File: src/rtl/bhv_resp_check_if.sv
// rtl/bhv_resp_check_if.sv - sample/result bundle between a stimulus source and the response checker
interface bhv_resp_check_if #(
   parameter int WIDTH = 8
);
   logic             start;
   logic             inValid;
   logic [WIDTH-1:0] inp;
   logic             busy;
   logic             done;
   logic             pass;
   logic             timeout;
   logic             mismatch;
   logic [15:0]      errCnt;
   logic [15:0]      firstErrIdx;

   modport master (
      output start, inValid, inp,
      input  busy, done, pass, timeout, mismatch, errCnt, firstErrIdx
   );

   modport slave (
      input  start, inValid, inp,
      output busy, done, pass, timeout, mismatch, errCnt, firstErrIdx
   );
endinterface

File: src/rtl/bhv_resp_check.sv
// rtl/bhv_resp_check.sv - checks a sample stream against a Dirac, step or LFSR reference
module bhv_resp_check #(
   parameter int          TYPE     = 0,
   parameter int          WIDTH    = 8,
   parameter int          AMPL     = 0,
   parameter int          NEG_AMPL = 0,
   parameter int          LENGTH   = 100,
   parameter logic [31:0] SEED     = 32'h55555555,
   parameter logic [31:0] TAPS     = 32'b1000000100,
   parameter int          TIMEOUT  = 1000
) (
   input  logic            clk,
   input  logic            nGrst,
   input  logic            rst,
   input  logic            clkEn,
   bhv_resp_check_if.slave bus
);

   // Dirac needs room for both impulses; the other patterns run LENGTH past the 11-sample lead-in.
   localparam int               N_SAMP = (TYPE == 0) ? (11 + 2 * LENGTH) : (11 + LENGTH);
   localparam logic [15:0]      K_LAST = 16'(N_SAMP - 1);
   localparam logic [15:0]      K_NEG  = 16'(10 + LENGTH);
   localparam logic [31:0]      TO_L   = 32'(TIMEOUT);
   localparam logic [WIDTH-1:0] A_POS  = (AMPL != 0) ? {1'b0, {(WIDTH-1){1'b1}}} : WIDTH'(1);
   localparam logic [WIDTH-1:0] A_NEG  = WIDTH'(~A_POS + WIDTH'(1));

   typedef enum logic [1:0] {S_IDLE, S_RUN, S_DONE} state_t;

   state_t           r_state;
   state_t           w_state_nxt;
   logic             r_start_d;
   logic             r_start_pend;
   logic [15:0]      r_k;
   logic [15:0]      r_err_cnt;
   logic [15:0]      r_first_err;
   logic [31:0]      r_tcnt;
   logic [WIDTH-1:0] r_lfsr;
   logic [WIDTH-1:0] w_lfsr_nxt;
   logic [WIDTH-1:0] w_exp;
   logic             w_fb;
   logic             r_done;
   logic             r_pass;
   logic             r_timeout;
   logic             r_mismatch;
   logic             w_srst;
   logic             w_start_edge;
   logic             w_init;
   logic             w_accept;
   logic             w_last;
   logic             w_to_hit;
   logic             w_mis;

   assign w_srst       = rst & clkEn;
   assign w_start_edge = bus.start & ~r_start_d;
   assign w_mis        = w_accept & (bus.inp != w_exp);

   // Catch a start edge on any clk; it waits for an enabled cycle outside DONE to be consumed,
   // so a start seen during DONE takes effect in the following IDLE cycle.
   always_ff @(posedge clk or negedge nGrst) begin
      if (!nGrst) begin
         r_start_d    <= 1'b0;
         r_start_pend <= 1'b0;
      end else begin
         r_start_d <= bus.start;
         if (w_srst)
            r_start_pend <= 1'b0;
         else if (w_start_edge)
            r_start_pend <= 1'b1;
         else if (clkEn && (r_state != S_DONE))
            r_start_pend <= 1'b0;
      end
   end

   // Reference LFSR step: feedback also injects a 1 when the low bits are all zero.
   always_comb begin
      w_lfsr_nxt    = '0;
      w_fb          = r_lfsr[WIDTH-1] ^ ~(|r_lfsr[WIDTH-2:0]);
      w_lfsr_nxt[0] = w_fb;
      for (int n = 1; n < WIDTH; n++)
         w_lfsr_nxt[n] = r_lfsr[n-1] ^ (TAPS[n-1] & w_fb);
   end

   // Expected sample for the current index.
   always_comb begin
      w_exp = '0;
      if (TYPE == 0) begin
         if (r_k == 16'd10)
            w_exp = A_POS;
         else if (r_k == K_NEG)
            w_exp = A_NEG;
      end else if (TYPE == 1) begin
         w_exp = (NEG_AMPL != 0) ? A_NEG : A_POS;
      end else begin
         w_exp = r_lfsr;
      end
   end

   // State register.
   always_ff @(posedge clk or negedge nGrst) begin
      if (!nGrst)
         r_state <= S_IDLE;
      else if (w_srst)
         r_state <= S_IDLE;
      else
         r_state <= w_state_nxt;
   end

   // Next state and per-cycle strobes; a pending start in RUN wins over a sample.
   always_comb begin
      w_state_nxt = r_state;
      w_init      = 1'b0;
      w_accept    = 1'b0;
      w_last      = 1'b0;
      w_to_hit    = 1'b0;
      case (r_state)
         S_IDLE: begin
            if (clkEn && r_start_pend) begin
               w_state_nxt = S_RUN;
               w_init      = 1'b1;
            end
         end
         S_RUN: begin
            if (clkEn) begin
               if (r_start_pend) begin
                  w_init = 1'b1;
               end else if (bus.inValid) begin
                  w_accept = 1'b1;
                  if (r_k == K_LAST) begin
                     w_last      = 1'b1;
                     w_state_nxt = S_DONE;
                  end
               end else if ((r_tcnt + 32'd1) >= TO_L) begin
                  w_to_hit    = 1'b1;
                  w_state_nxt = S_DONE;
               end
            end
         end
         S_DONE: begin
            if (clkEn)
               w_state_nxt = S_IDLE;
         end
         default: w_state_nxt = S_IDLE;
      endcase
   end

   // Check datapath: index, error statistics, timeout counter and result flags.
   always_ff @(posedge clk or negedge nGrst) begin
      if (!nGrst) begin
         r_k         <= '0;
         r_err_cnt   <= '0;
         r_first_err <= 16'hFFFF;
         r_tcnt      <= '0;
         r_lfsr      <= SEED[WIDTH-1:0];
         r_done      <= 1'b0;
         r_pass      <= 1'b0;
         r_timeout   <= 1'b0;
         r_mismatch  <= 1'b0;
      end else if (w_srst) begin
         r_k         <= '0;
         r_err_cnt   <= '0;
         r_first_err <= 16'hFFFF;
         r_tcnt      <= '0;
         r_lfsr      <= SEED[WIDTH-1:0];
         r_done      <= 1'b0;
         r_pass      <= 1'b0;
         r_timeout   <= 1'b0;
         r_mismatch  <= 1'b0;
      end else begin
         r_mismatch <= w_mis;
         r_done     <= w_last | w_to_hit;
         if (w_init) begin
            r_k         <= '0;
            r_err_cnt   <= '0;
            r_first_err <= 16'hFFFF;
            r_tcnt      <= '0;
            r_lfsr      <= SEED[WIDTH-1:0];
            r_pass      <= 1'b0;
            r_timeout   <= 1'b0;
         end else if (w_accept) begin
            r_k    <= r_k + 16'd1;
            r_tcnt <= '0;
            r_lfsr <= w_lfsr_nxt;
            if (w_mis) begin
               if (r_err_cnt != 16'hFFFF)
                  r_err_cnt <= r_err_cnt + 16'd1;
               if (r_first_err == 16'hFFFF)
                  r_first_err <= r_k;
            end
            if (w_last)
               r_pass <= (r_err_cnt == 16'd0) && !w_mis;
         end else if ((r_state == S_RUN) && clkEn) begin
            r_tcnt <= r_tcnt + 32'd1;
            if (w_to_hit) begin
               r_timeout <= 1'b1;
               r_pass    <= 1'b0;
            end
         end
      end
   end

   assign bus.busy        = (r_state == S_RUN);
   assign bus.done        = r_done;
   assign bus.pass        = r_pass;
   assign bus.timeout     = r_timeout;
   assign bus.mismatch    = r_mismatch;
   assign bus.errCnt      = r_err_cnt;
   assign bus.firstErrIdx = r_first_err;

endmodule

File: src/flat_wrapper.sv
// flat-port wrapper written by rule: the top's interface ports become plain ports
module bhv_resp_check_flat 
#(
   parameter int          TYPE     = 0,
   parameter int          WIDTH    = 8,
   parameter int          AMPL     = 0,
   parameter int          NEG_AMPL = 0,
   parameter int          LENGTH   = 100,
   parameter logic [31:0] SEED     = 32'h55555555,
   parameter logic [31:0] TAPS     = 32'b1000000100,
   parameter int          TIMEOUT  = 1000
)
  (clk, nGrst, rst, clkEn, bus_start, bus_inValid, bus_inp, bus_busy, bus_done, bus_pass, bus_timeout, bus_mismatch, bus_errCnt, bus_firstErrIdx);
  bhv_resp_check_if #(.WIDTH(WIDTH)) bus_i ();
  input  logic clk;
  input  logic nGrst;
  input  logic rst;
  input  logic clkEn;
  input wire logic [$bits(bus_i.start)-1:0] bus_start;
  input wire logic [$bits(bus_i.inValid)-1:0] bus_inValid;
  input wire logic [$bits(bus_i.inp)-1:0] bus_inp;
  output wire logic [$bits(bus_i.busy)-1:0] bus_busy;
  output wire logic [$bits(bus_i.done)-1:0] bus_done;
  output wire logic [$bits(bus_i.pass)-1:0] bus_pass;
  output wire logic [$bits(bus_i.timeout)-1:0] bus_timeout;
  output wire logic [$bits(bus_i.mismatch)-1:0] bus_mismatch;
  output wire logic [$bits(bus_i.errCnt)-1:0] bus_errCnt;
  output wire logic [$bits(bus_i.firstErrIdx)-1:0] bus_firstErrIdx;
  assign bus_i.start = bus_start;
  assign bus_i.inValid = bus_inValid;
  assign bus_i.inp = bus_inp;
  assign bus_busy = bus_i.busy;
  assign bus_done = bus_i.done;
  assign bus_pass = bus_i.pass;
  assign bus_timeout = bus_i.timeout;
  assign bus_mismatch = bus_i.mismatch;
  assign bus_errCnt = bus_i.errCnt;
  assign bus_firstErrIdx = bus_i.firstErrIdx;
  bhv_resp_check #(.TYPE(TYPE), .WIDTH(WIDTH), .AMPL(AMPL), .NEG_AMPL(NEG_AMPL), .LENGTH(LENGTH), .SEED(SEED), .TAPS(TAPS), .TIMEOUT(TIMEOUT)) u_core (.clk(clk), .nGrst(nGrst), .rst(rst), .clkEn(clkEn), .bus(bus_i));
endmodule
File: config.mk
export PLATFORM = asap7
export DESIGN_NAME = bhv_resp_check_flat
export DESIGN_NICKNAME = d
export VERILOG_FILES = /design/src/rtl/bhv_resp_check_if.sv /design/src/rtl/bhv_resp_check.sv /design/src/flat_wrapper.sv
export SDC_FILE = /design/constraint.sdc
export NUM_CORES = 1
export LEC_CHECK = 0
export ABC_AREA = 1
export BUFFER_PORTS_ARGS = -buffer_cell BUFx2_ASAP7_75t_R
export CAP_MARGIN = 30
export CORE_MARGIN = 1
export CORE_UTILIZATION = 30
export CORNER = WC
export CTS_BUF_LIST = BUFx8_ASAP7_75t_R
export DETAILED_ROUTE_END_ITERATION = 8
export PLACE_DENSITY = 0.44
export SYNTH_ARGS = -nofsm -noshare
export SYNTH_HDL_FRONTEND = slang
export SYNTH_SLANG_ARGS = --single-unit
File: constraint.sdc
# times in ps, capacitances in fF
create_clock -name clk -period 1276 [get_ports clk]
set_input_delay 191.4 -clock clk [delete_from_list [all_inputs] [get_ports clk]]
set_output_delay 191.4 -clock clk [all_outputs]
set_load 5 [all_outputs]
# Word-level counts from Yosys, hierarchy flattened

Cells that the tools add are included.

Bits in registers: 88
Bits in latches: 0
Bits in writable memories: 0
ROM bits: 0
Output and inout bits: 37
Memories: 0

$add $sub $neg: 3
$mul: 0
Divide/modulo/power cells: 0
Order comparisons: 1
Equal/unequal tests: 17
Shift-type cells: 0
Muxes and demuxes: 62
Bitwise logic cells: 5
Reduce and logical (&&, ||, !) cells: 21

Operators by type and width:

| cell                  | number |
|---|---|
| $mux 16               | 13 |
| $mux 32               | 4 |
| $mux 1                | 33 |
| $add 16x1->16 const B | 2 |
| $add 32x1->32 const B | 1 |
| $ge 32x10->1 const B  | 1 |
| $reduce_bool 3->1     | 7 |
| $eq 16x16->1 const B  | 1 |
| $eq 16x4->1 const B   | 1 |
| $eq 16x7->1 const B   | 1 |
| $eq 16x8->1 const B   | 1 |
| $logic_not 16->1      | 1 |
| $mux 2                | 8 |
| $mux 8                | 2 |
| $ne 16x16->1 const B  | 1 |
| $ne 4x2->1 const B    | 3 |
| $reduce_and 3->1      | 4 |
| $ne 8x8->1            | 1 |
| $reduce_bool 4->1     | 2 |
| $ne 3x1->1 const B    | 2 |
| $ne 3x2->1 const B    | 2 |
| $pmux 2 s3            | 1 |
| $reduce_and 6->1      | 1 |
| $logic_and 1x1->1     | 4 |
| other kinds (10)      | 12 |

# Depth between registers and ports, before layout

Gate-level depths: netlist of run 1.

Depth after elaboration: 12
Depth in mapped cells: 16

# Worst setup path before layout of run 1

OpenSTA, ideal clock, no wires.

Path kind: input port to flip-flop
Start point: input clkEn
End point: register u_core.r_tcnt[27]
Data arrival time: 531.2 ps
Required time: 1235.7 ps
Setup slack: 704.5 ps
Stages on the path: 8
Cell sequence: INVx1 NOR2x1 AO21x1 INVx1 AND2x2 INVx1 BUFx3 OAI22x1

Cells in the longest elaborated chain, start to end: 5
Elaborated cells between the ends (all ways): 12
Classes of those cells: 8 x mux; 1 x bitwise; 3 x reduce/logical

RTL lines:

| item                                               | RTL line                                     | text |
|---|---|---|
| start, declared                                    | flat_wrapper.sv:18                           | `input logic clkEn;` |
| $logic_and 1x1->1 / $mux 1 (equally long branches) | bhv_resp_check.sv:117, bhv_resp_check.sv:123 |  |
| $mux 1, on equally long branches                   | bhv_resp_check.sv:117, bhv_resp_check.sv:115 |  |
| $pmux 1 s2 / $mux 32 (equally long branches)       | bhv_resp_check.sv:115, bhv_resp_check.sv:179 |  |
| $mux 32                                            | bhv_resp_check.sv:171                        | `if (w_init) begin` |
| $mux 32                                            | bhv_resp_check.sv:158                        | `end else if (w_srst) begin` |
| end signal, assigned                               | bhv_resp_check.sv:192                        | `r_tcnt <= r_tcnt + 32'd1;` |
| end, declared                                      | bhv_resp_check.sv:36                         | `logic [31:0] r_tcnt;` |

Several ways; a longest one is shown, not always the timed one.
A chain may end at the register's enable or synchronous reset.

# Final worst setup path of run 1

Start point: input clkEn
End point: register u_core.r_err_cnt[1], in the netlist u_core.bus.errCnt[1]

Cells in the longest elaborated chain, start to end: 5
Elaborated cells between the ends (all ways): 14
Classes of those cells: 7 x mux; 2 x bitwise; 5 x reduce/logical

RTL lines:

| item                                                                 | RTL line                                     | text |
|---|---|---|
| $logic_and 1x1->1 / $mux 1 (equally long branches)                   | bhv_resp_check.sv:117, bhv_resp_check.sv:123 |  |
| $mux 1, on equally long branches                                     | bhv_resp_check.sv:117, bhv_resp_check.sv:115 |  |
| $pmux 1 s2 / $and 1x1->1 (equally long branches)                     | bhv_resp_check.sv:115, bhv_resp_check.sv:55  |  |
| $reduce_bool 3->1 (no source line) / $mux 16 (equally long branches) | --                                           |  |
| $reduce_and 3->1 (no source line) / $mux 16 (equally long branches)  | --                                           |  |
| end signal, assigned                                                 | bhv_resp_check.sv:185                        | `r_err_cnt <= r_err_cnt + 16'd1;` |
| end, declared                                                        | bhv_resp_check.sv:34                         | `logic [15:0] r_err_cnt;` |

Several ways; a longest one is shown, not always the timed one.

==> run metrics, run 1 <==
Rel. slew slack a little under a third; CTS tree built; Total GRT Usage between 6 and 7%; Comb pwr share roughly 30%; Int Power around 85 uW; clock-pin slew on the worst setup and hold paths roughly 25 ps; Crit path arrival time 754 ps; synthesized instance count between 600 and 700; area grow syn2layout 13.3%; antenna cells 0; status complete, no violations; crit path cell chain BUFx2 -> INVx1 -> NOR2x1 -> AO21x1 -> BUFx2 -> INVx2 -> BUFx2 -> AND3x1 -> NAND2x1 -> OAI21x1; Startpoint Class primary input; hold buffers post-CTS 0; sequential power share between 30 and 40%; Site Rows between 60 and 70; crit end category flip-flop; die height roughly 19 um; DR vias/cell 6.39; Post-Syn Area per Cell 0.132 um^2; total gr overflow 0; clock sinks 88; first-pass GRT wire length 2990 um; critical path's slowest cell BUFx2; drt total wl ~1900 um; Final Max Slew Viols 0; starting DRC count in detailed routing 105; CTS Root Cell BUFx8; Setup Skew approximately 6.5 ps; synthesized flop and latch total approximately 90; Seq/Total Area, Yosys a little under two fifths; switch share about two fifths; DR vias between 5k and 6k; commonest non-fill, non-tap cells in the layout NAND2x1, INVx1, NOR2x1, DFFASRHQNx1, TIEHIx1; WL/cell 2.06 um; Clk pwr share between 30% and 40%; DR pass1 iterations 3; Initial Util a little under a third; fillers about 1.4k; core box area 290 um^2; PwrDens 1430 mW/mm^2; DRC 0; CP Data Required Time 1319 ps; CTS Buf Count 9; pin count of the biggest net entering global routing between 60 and 70; layout cell share with drive strength beyond 1 between 20% and 30%; Final TNS setup 0 ps; Yosys cell types 40; CP max FO 26; Tcrit/Tclk final a little under three fifths; Max Clk Rate 1410 MHz; post-CTS setup buffers 0; LEAKAGE between 1000 and 1500 nW; Syn Std Cell Area 87.7 um^2; post-DP HPWL roughly 1500 um; H-tree Lvls 3; GPL Wtd Cong roughly 0.55; Die Wd approximately 19 um; maximum vdd ir drop 0.000532 V; RSZ-0062 raised after global routing no; Setup CP Type primary input to flip-flop; number of global-route vias before repair approximately 5.7k; Hold Crit Class flip-flop to flip-flop; DRT antenna net count 0; Yosys warning count 1; DIE AREA between 300 and 400 um^2; Largest stage delay, worst path around 140 ps; max_cap viols 0; worst-margin pin slew roughly 220 ps; sw power between 50 and 60 uW; minimum clock period after layout between 700 and 800 ps; Resized cells post-CTS 0; worst-skew pair later-pin latency 80 ps; I/O pins just over 50; nets@finish between 800 and 900; commonest non-fill, non-tap cell in the layout NAND2x1; fin util around a third; Hold Vio Cnt, Final 0; Most common cell on crit path BUFx2; Port Buf Inserts 50; clk buf depth 2; final setup violation count 0; Hold WS 87.7 ps
[per-layer routing]
metal  wire, um  vias to the layer above  global-route usage, %
M7            0                        -                      0
M6            0                        0                      0
M5           30                        0                   1.20
M4           93                       36                   2.00
M3         1010                      174                   14.1
M2          765                     3404                   14.3
M1            -                     2282                      -
[state kept, by name (all words and copies together), names as in the netlist]
| signal | count |
|---|---|
| u_core.r_tcnt | 32 |
| u_core.bus.errCnt | 16 |
| u_core.bus.firstErrIdx | 16 |
| u_core.r_k | 16 |
| u_core.r_state | 2 |
| u_core.bus.done | 1 |
| u_core.bus.mismatch | 1 |
| u_core.bus.pass | 1 |
| u_core.bus.timeout | 1 |
| u_core.r_start_d | 1 |
| u_core.r_start_pend | 1 |
[cells in the mapped netlist]
library cell  instances  area [um^2]
BUFx6f                2        0.292
BUFx2                17         1.24
NAND3x2               1        0.292
NAND3x1               6        0.962
INVx1                97         4.24
AOI21x1              16         1.87
OR4x2                 1        0.117
AO21x1               27         2.36
AND3x2                1        0.102
AND5x1                3        0.350
OA21x2               12         1.22
DFFASRHQNx1          88         33.4
BUFx3                 4        0.350
XNOR2x2               7         1.12
NOR3x1                8         1.28
TIEHIx1               1       0.0437
AO32x1               11         1.28
AOI221x1              1        0.204
AND2x4                1        0.146
NOR2x1               89         7.79
AOI211x1              5        0.875
OA211x2               1        0.117
OR3x1                11        0.962
BUFx5                 1        0.117
AND3x1               18         1.57
INVx4                 1       0.0875
NAND2x1             104         9.10
BUFx4f                1        0.117
OR4x1                 2        0.204
AND4x1                6        0.612
INVx2                 6        0.350
OAI22x1              18         2.62
NAND2x2              26         3.79
OR5x1                 4        0.467
OR2x2                 4        0.350
OAI21x1              30         3.50
XOR2x2                9         1.44
NOR2x2               12         1.75
INVx3                 1       0.0729
AND2x2               11        0.962
[power groups by stage]
stage	registers, mW	clock network (mW)	logic (mW)
after global routing	0.0515	0.0510	0.0460
final	0.0512	0.0478	0.0433
after floorplan	0.0517	0	0.0360
after CTS	0.0513	0.0489	0.0438
after detailed placement	0.0523	0	0.0437
after global placement	0.0522	0	0.0436
[through the flow]
step | setup slack, ps | cells | total power, mW | instance area (um^2)
floorplan | 704 | 751 | 0.0878 | 91.5
global placement | 482 | 906 | 0.0958 | 97.1
detailed placement | 476 | 906 | 0.0960 | 97.1
CTS | 562 | 922 | 0.144 | 99.4
global route | 538 | 922 | 0.148 | 99.4
finish | 565 | 922 | 0.142 | 99.4
[path summary, 6_finish.rpt]
| kind | from | to | slack (ps) | cells past startpoint |
|---|---|---|---|---|
| min | u_core.bus.errCnt[2]$_DFFE_PN0P_ | u_core.bus.errCnt[2]$_DFFE_PN0P_ | 88 | 1 |
| min reg2reg | u_core.bus.errCnt[2]$_DFFE_PN0P_ | u_core.bus.errCnt[2]$_DFFE_PN0P_ | 88 | 1 |
| max reg2reg | u_core.r_state[1]$_DFFE_PN0P_ | u_core.r_tcnt[25]$_DFFE_PN0P_ | 616 | 10 |
| min in group asynchronous | nGrst | u_core.r_tcnt[25]$_DFFE_PN0P_ | 125 | 1 |
| max in group asynchronous | nGrst | u_core.bus.firstErrIdx[6]$_DFFE_PN1P_ | 923 | 2 |
| max | clkEn | u_core.bus.errCnt[1]$_DFFE_PN0P_ | 565 | 10 |
[area by class of cell]
cell class	count	area (um^2)	share of cell area, %
timing repair buffer	54	4.01	4.03
tap	126	3.67	3.70
sequential	88	33.4	33.6
inverter	105	4.78	4.81
clock inverter	5	0.365	0.367
multi-input combinational	445	47.4	47.7
clock buffer	11	1.92	1.94
tie	88	3.85	3.87
[critical path: cells and delay by family]
family                 cells  cell delay (ps)
buffers and inverters      5              377
AOI/OAI and AO/OA          2               57
and+or+nand+nor            3              118
[cells by family after synthesis]
logic type,after synthesis,share of synthesized area (%)
AOI/OAI and AO/OA,121,16.0
xor gates and xnor gates,16,2.93
buffers and inverters,130,7.83
DFF,88,38.0
other,1,0.0499
and+or+nand+nor,308,35.1
No activity file was read; power rests on OpenSTA's default activity.
==> inputs of run 2 (changes only) <==
==> constraint.sdc (replaced) <==
# times in ps, capacitances in fF
create_clock -name clk -period 671 [get_ports clk]
set_input_delay 100.65 -clock clk [delete_from_list [all_inputs] [get_ports clk]]
set_output_delay 100.65 -clock clk [all_outputs]
set_load 5 [all_outputs]
==> run 2 against run 1 <==
Effect of this change: clock-buffer cell count stayed put; utilization rose by 0.17 points; via count is 1.3% higher; first-iteration DRC count up 4.8%; setup slack worse by 500 ps; sequential power increased by 89%; sequential share of layout area down 0.17 points; combinational power is 91% higher; clock skew down 0.18 ps; total power increased by 93%; largest cell class unchanged.
==> run metrics, run 2 (synthesis gave the netlist of run 1 again) <==
PwrDens 2750 mW/mm^2 (+92%); status complete, no violations; LEAKAGE 1020 nW (+1.0%); commonest non-fill, non-tap cell in the layout NAND2x1; DR vias 5971 (+1.3%); max_cap viols 0 (unchanged); WL/cell 2.02 um (-2.2%); crit path buf inv count 0 (-5); Hold Vio Cnt, Final 0 (unchanged); DR pass1 iterations 3 (unchanged); Crit path max-delay family simple AND/OR/NAND/NOR gates; DR vias/cell 6.44 (+0.73%); Total GRT Usage 6.45% (-0.087 points); Initial Util 30.2% (unchanged); crit end category flip-flop; GPL Wtd Cong 0.558 (+0.70%); pin count of the biggest net entering global routing 50 (-21%); worst-margin pin slew 199 ps (-20.4 ps); Die Wd 19.1 um (unchanged); CTS Root Cell BUFx8; routed wl M3 932 um (-7.6%); clk buf depth 2 (unchanged); hold buffers post-CTS 0 (unchanged); Largest stage delay, worst path 111 ps (-33 ps); M4 Wirelength 100 um (+7.5%); worst-skew pair later-pin latency 81 ps (about the same); Startpoint Class flip-flop; clock-pin slew on the worst setup and hold paths 27 ps (+2 ps); nets@finish 810 (+0.62%); Most common cell on crit path NOR2x1; crit path cell chain NOR2x1 -> NAND2x2 -> NOR2x2 -> AND3x2 -> AND2x4 -> NAND3x2 -> NOR2x1 -> NAND3x1 -> NOR2x1 -> AOI21x1 -> NAND2x1 -> OAI21x1; I/O pins 51 (unchanged); DIE AREA 365 um^2 (unchanged); fin cells 927 (+0.54%); Setup CP Type flip-flop to flip-flop; Final TNS setup 0 ps (unchanged); Site Rows 63 (unchanged); Rel. slew slack 37.8% (+6.4 points); Port Buf Inserts 50 (unchanged); number of global-route vias before repair 5728 (+0.97%); first-pass GRT wire length 2980 um (-0.33%); post-CTS setup buffers 0 (unchanged); Final Max Slew Viols 0 (unchanged); core box area 290 um^2 (unchanged); CTS Buf Count 9 (unchanged); DRT antenna net count 0 (unchanged); drt total wl 1870 um (-1.6%); die height 19.1 um (unchanged); placed cell count 911 (+0.55%); CTS tree built; wl on M2 800 um (+4.6%); Hold Crit Class primary input to flip-flop; maximum vdd ir drop 0.000890 V (+67%); final setup violation count 0 (unchanged); CP Data Required Time 718 ps (-601 ps); DRC 0 (unchanged); antenna cells 0 (unchanged); Max Clk Rate between 1500 and 2000 MHz; Setup Skew 6.35 ps (-0.181 ps); RSZ-0062 raised after global routing no; total gr overflow 0 (unchanged); clock sinks 88 (unchanged); fillers 1477 (+2.1%); CP max FO 10 (-62%); Resized cells post-CTS 0 (unchanged); Tcrit/Tclk final roughly nine tenths; H-tree Lvls 3 (unchanged); layout cell share with drive strength beyond 1 21.3% (+0.49 points); Tot Pwr 275 uW (+93%); minimum clock period after layout 605 ps; starting DRC count in detailed routing 110 (+4.8%); Crit path arrival time 652 ps (-102 ps); area grow syn2layout 13.9%; critical path's slowest cell DFFASRHQNx1; commonest non-fill, non-tap cells in the layout NAND2x1, INVx1, NOR2x1, DFFASRHQNx1, TIEHIx1; post-DP HPWL 1420 um (-2.6%); Largest Register u_core.r_tcnt; flip-flop count of the largest register after layout 32 (unchanged)
[run 2: changes by cell type in the layout (fill, tap and decap cells not counted)]
cell	delta
BUFx2	+4
BUFx3	+1
INVx2	-2
INVx3	-1
INVx4	+1
INVx5	+1
INVx6	+1
[run 2: final timing paths]
kind	start	endpoint	slack [ps]	cells past startpoint
setup / recovery	u_core.bus.errCnt[0]$_DFFE_PN0P_	u_core.bus.errCnt[2]$_DFFE_PN0P_	66	12
hold / removal	bus_start	u_core.r_start_d$_DFF_PN0_	22	1
setup reg to reg	u_core.bus.errCnt[0]$_DFFE_PN0P_	u_core.bus.errCnt[2]$_DFFE_PN0P_	66	12
hold reg to reg	u_core.bus.errCnt[4]$_DFFE_PN0P_	u_core.bus.errCnt[4]$_DFFE_PN0P_	89	1
max in group asynchronous	nGrst	u_core.r_tcnt[20]$_DFFE_PN0P_	440	2
min in group asynchronous	nGrst	u_core.r_tcnt[1]$_DFFE_PN0P_	44	1
[run 2: routing by layer]
| metal | GRT usage (%) | up-vias | share of wire, % |
|---|---|---|---|
| M1 | - | 2292 | - |
| M2 | 15.0 | 3435 | 43 |
| M3 | 13.1 | 205 | 50 |
| M4 | 1.88 | 39 | 5.4 |
| M5 | 1.51 | 0 | 1.9 |
| M6 | 0 | 0 | 0 |
| M7 | 0 | - | 0 |
[run 2: final cells by class]
| class | count | area, um^2 | area share, % |
|---|---|---|---|
| repair buffers | 59 | 4.39 | 4.39 |
| multi-input cells | 445 | 47.4 | 47.5 |
| inverters | 105 | 4.78 | 4.79 |
| clock inverters | 5 | 0.481 | 0.482 |
| clock buffers | 11 | 1.92 | 1.93 |
| flip-flops and latches | 88 | 33.4 | 33.4 |
| well taps | 126 | 3.67 | 3.68 |
| tie cells | 88 | 3.85 | 3.85 |
[run 2: where the power goes]
part / internal, mW / switching, mW
Clock: 0.0469 / 0.0481
Sequential: 0.0890 / 0.00776
Combinational: 0.0279 / 0.0539
Total: 0.164 / 0.110
[run 2: per-stage QoR]
| stage | worst slack [ps] | area (um^2) | hold slack [ps] | utilization, % |
|---|---|---|---|---|
| after floorplan | 103 | 91.5 | 57.8 | - |
| after global placement | 70.4 | 97.5 | 88.1 | 33.6 |
| after detailed placement | 65.6 | 97.5 | 89.2 | 33.6 |
| after CTS | 64.1 | 99.9 | 18.8 | 34.4 |
| after global routing | 37.8 | 99.9 | 16.0 | 34.4 |
| final | 66.4 | 99.9 | 21.8 | 34.4 |
==> inputs of run 3 (changes only) <==
--- a/config.mk
+++ b/config.mk
@@ -13,7 +13,8 @@
 export CORNER = WC
 export CTS_BUF_LIST = BUFx8_ASAP7_75t_R
 export DETAILED_ROUTE_END_ITERATION = 8
-export PLACE_DENSITY = 0.44
+export PLACE_DENSITY = 0.54
+export RECOVER_POWER = 25
 export SYNTH_ARGS = -nofsm -noshare
 export SYNTH_HDL_FRONTEND = slang
 export SYNTH_SLANG_ARGS = --single-unit
==> run 3 against run 2 <==
Effect of this change: the flow now finishes with violations (max-slew violations); clock skew fell by 1.2 ps; combinational power rose by 0.6%; worst hold slack improved by 2.5 ps; die area did not move; setup slack improved by 2.8 ps; highest routed layer unchanged.
==> run metrics, run 3 (synthesis gave the netlist of run 1 again) <==
die height 19.1 um (unchanged); clk buf depth 2 (unchanged); DRT antenna net count 0 (unchanged); Port Buf Inserts 50 (unchanged); worst-margin pin slew 439 ps (+240 ps); status finished, violations left; core box area 290 um^2 (unchanged); pin count of the biggest net entering global routing 57 (+14%); nets@finish 811 (+0.12%); Tcrit/Tclk final 89.7% (-0.42 points); max_cap viols 0 (unchanged); starting DRC count in detailed routing 91 (-17%); Startpoint Class flip-flop; Resized cells post-CTS 0 (unchanged); layout cell share with drive strength beyond 1 20.9% (-0.40 points); clock sinks 88 (unchanged); Rel. slew slack -37.1% (-75 points); H-tree Lvls 3 (unchanged); GPL Wtd Cong 0.567 (+1.6%); Setup Skew 5.15 ps (-1.20 ps); drt total wl 1740 um (-6.7%); clock-pin slew on the worst setup and hold paths 25 ps (-2 ps); DR vias/cell 6.32 (-1.9%); CTS Buf Count 9 (unchanged); Hold WS 24.3 ps (+2.45 ps); LEAKAGE 1010 nW (-0.81%); Initial Util 30.2% (unchanged); antenna cells 0 (unchanged); Crit path arrival time 652 ps (about the same); fillers 1455 (-1.5%); fin cells 928 (+0.11%); total gr overflow 0 (unchanged); DR vias 5864 (-1.8%); minimum clock period after layout 602 ps (-2.80 ps); CP Data Required Time 721 ps (+3 ps); reg2reg end u_core.bus.timeout$_DFFE_PN0P_; area grow syn2layout 13.5%; Most common cell on crit path NAND2x2; min-delay src bus_start; commonest non-fill, non-tap cells in the layout NAND2x1, INVx1, NOR2x1, DFFASRHQNx1, TIEHIx1; r2r setup slk 69 ps (+3 ps); number of global-route vias before repair 5489 (-4.2%); critical path's slowest cell DFFASRHQNx1; post-DP HPWL 1330 um (-6.4%); WHS Path Cells 1 (unchanged); Die Wd 19.1 um (unchanged); crit path cell chain NOR2x2 -> NAND2x2 -> NOR2x2 -> NAND2x2 -> XNOR2x2 -> NAND2x1 -> NOR2x1 -> NAND3x1 -> INVx1 -> NAND2x2 -> AO21x1 -> AND2x2; I/O pins 51 (unchanged); Final TNS setup 0 ps (unchanged); failing checks max-slew violations; Largest stage delay, worst path 120 ps (+9 ps); Final Max Slew Viols 57 (+57); area of the multi-input gates 47.4 um^2 (unchanged); R2R cell count 12 (unchanged); PwrDens 2620 mW/mm^2 (-4.6%); Hold Vio Cnt, Final 0 (unchanged); Setup CP Type flip-flop to flip-flop; post-CTS setup buffers 0 (unchanged); CP max FO 6 (-4); maximum vdd ir drop 0.000972 V (+9.3%); Seq. cell area 33.4 um^2 (unchanged); hold buffers post-CTS 0 (unchanged); Total GRT Usage 5.97% (-0.48 points); crit end category flip-flop; Largest Register u_core.r_tcnt; flip-flop count of the largest register after layout 32 (unchanged); Hold Crit Class primary input to flip-flop; reg-to-reg critical path startpoint u_core.r_tcnt[0]$_DFFE_PN0P_; WHS Endpoint u_core.r_start_d$_DFF_PN0_; Max Clk Rate 1660 MHz (+0.46%); DR pass1 iterations 3 (unchanged); RSZ-0062 raised after global routing no; commonest non-fill, non-tap cell in the layout NAND2x1; first-pass GRT wire length 2790 um (-6.6%); placed cell count 912 (+0.11%); Site Rows 63 (unchanged); CTS tree built; CTS Root Cell BUFx8; DRC 0 (unchanged); final setup violation count 0 (unchanged); worst-skew pair later-pin latency 78 ps (-3 ps); DIE AREA 365 um^2 (unchanged); WL/cell 1.88 um (-6.8%)
==> run 3: worst max-delay path by stage <==
stage | startpoint | to | slack [ps] | depth (start not counted)
6_report | u_core.r_tcnt[0]$_DFFE_PN0P_ | u_core.bus.timeout$_DFFE_PN0P_ | 69 | 12
5_1_grt | u_core.r_tcnt[0]$_DFFE_PN0P_ | u_core.bus.pass$_DFFE_PN0P_ | 48 | 12
4_1_cts | u_core.r_tcnt[0]$_DFFE_PN0P_ | u_core.bus.pass$_DFFE_PN0P_ | 68 | 12
3_5_place_dp | u_core.r_tcnt[0]$_DFFE_PN0P_ | u_core.bus.pass$_DFFE_PN0P_ | 70 | 12
3_3_place_gp | u_core.r_tcnt[0]$_DFFE_PN0P_ | u_core.bus.timeout$_DFFE_PN0P_ | 75 | 12
2_1_floorplan | u_core.r_tcnt[0]$_DFFE_PN0P_ | u_core.bus.timeout$_DFFE_PN0P_ | 103 | 12
==> run 3: per-layer routing <==
metal	GRT usage [%]	vias to the layer above	routed length, um	share of wire [%]
M1	-	2294	-	-
M2	14.0	3342	749	43
M3	11.9	189	849	49
M4	1.83	39	108	6.2
M5	1.36	0	35	2.0
M6	0	0	0	0
M7	0	-	0	0
==> run 3: cell type report <==
class	count	area share [%]
Tap cell	126	3.69
Timing Repair Buffer	60	4.48
Tie cell	88	3.87
Multi-Input combinational cell	445	47.7
Clock inverter	7	0.396
Sequential cell	88	33.5
Inverter	105	4.81
Clock buffer	9	1.58
==> run 3: where the power goes <==
| group | switching (mW) | internal, mW | total [mW] | leakage, nW |
|---|---|---|---|---|
| Sequential | 0.00771 | 0.0892 | 0.0970 | 181 |
| Clock | 0.0430 | 0.0379 | 0.0809 | 34.3 |
| Combinational | 0.0540 | 0.0283 | 0.0831 | 794 |
| Total | 0.105 | 0.155 | 0.261 | 1010 |
==> run 3: stage by stage <==
stage | instance area, um^2 | power (mW) | util [%] | setup WS [ps]
floorplan | 91.5 | 0.166 | - | 103
global placement | 97.6 | 0.183 | 33.6 | 75.5
detailed placement | 97.6 | 0.183 | 33.6 | 70.5
global route | 99.5 | 0.273 | 34.3 | 47.8
finish | 99.5 | 0.261 | 34.3 | 69.2
CTS | 99.6 | 0.265 | 34.3 | 68.2
==> run 3: worst max-delay path: cells and delay by family (launching register included) <==
| kind | cells | cell delay [ps] |
|---|---|---|
| buffers and inverters | 1 | 27 |
| AO/OA/AOI/OAI | 1 | 30 |
| AND/OR/NAND/NOR | 9 | 329 |
| XOR/XNOR | 1 | 65 |
| flip-flops | 1 | 120 |
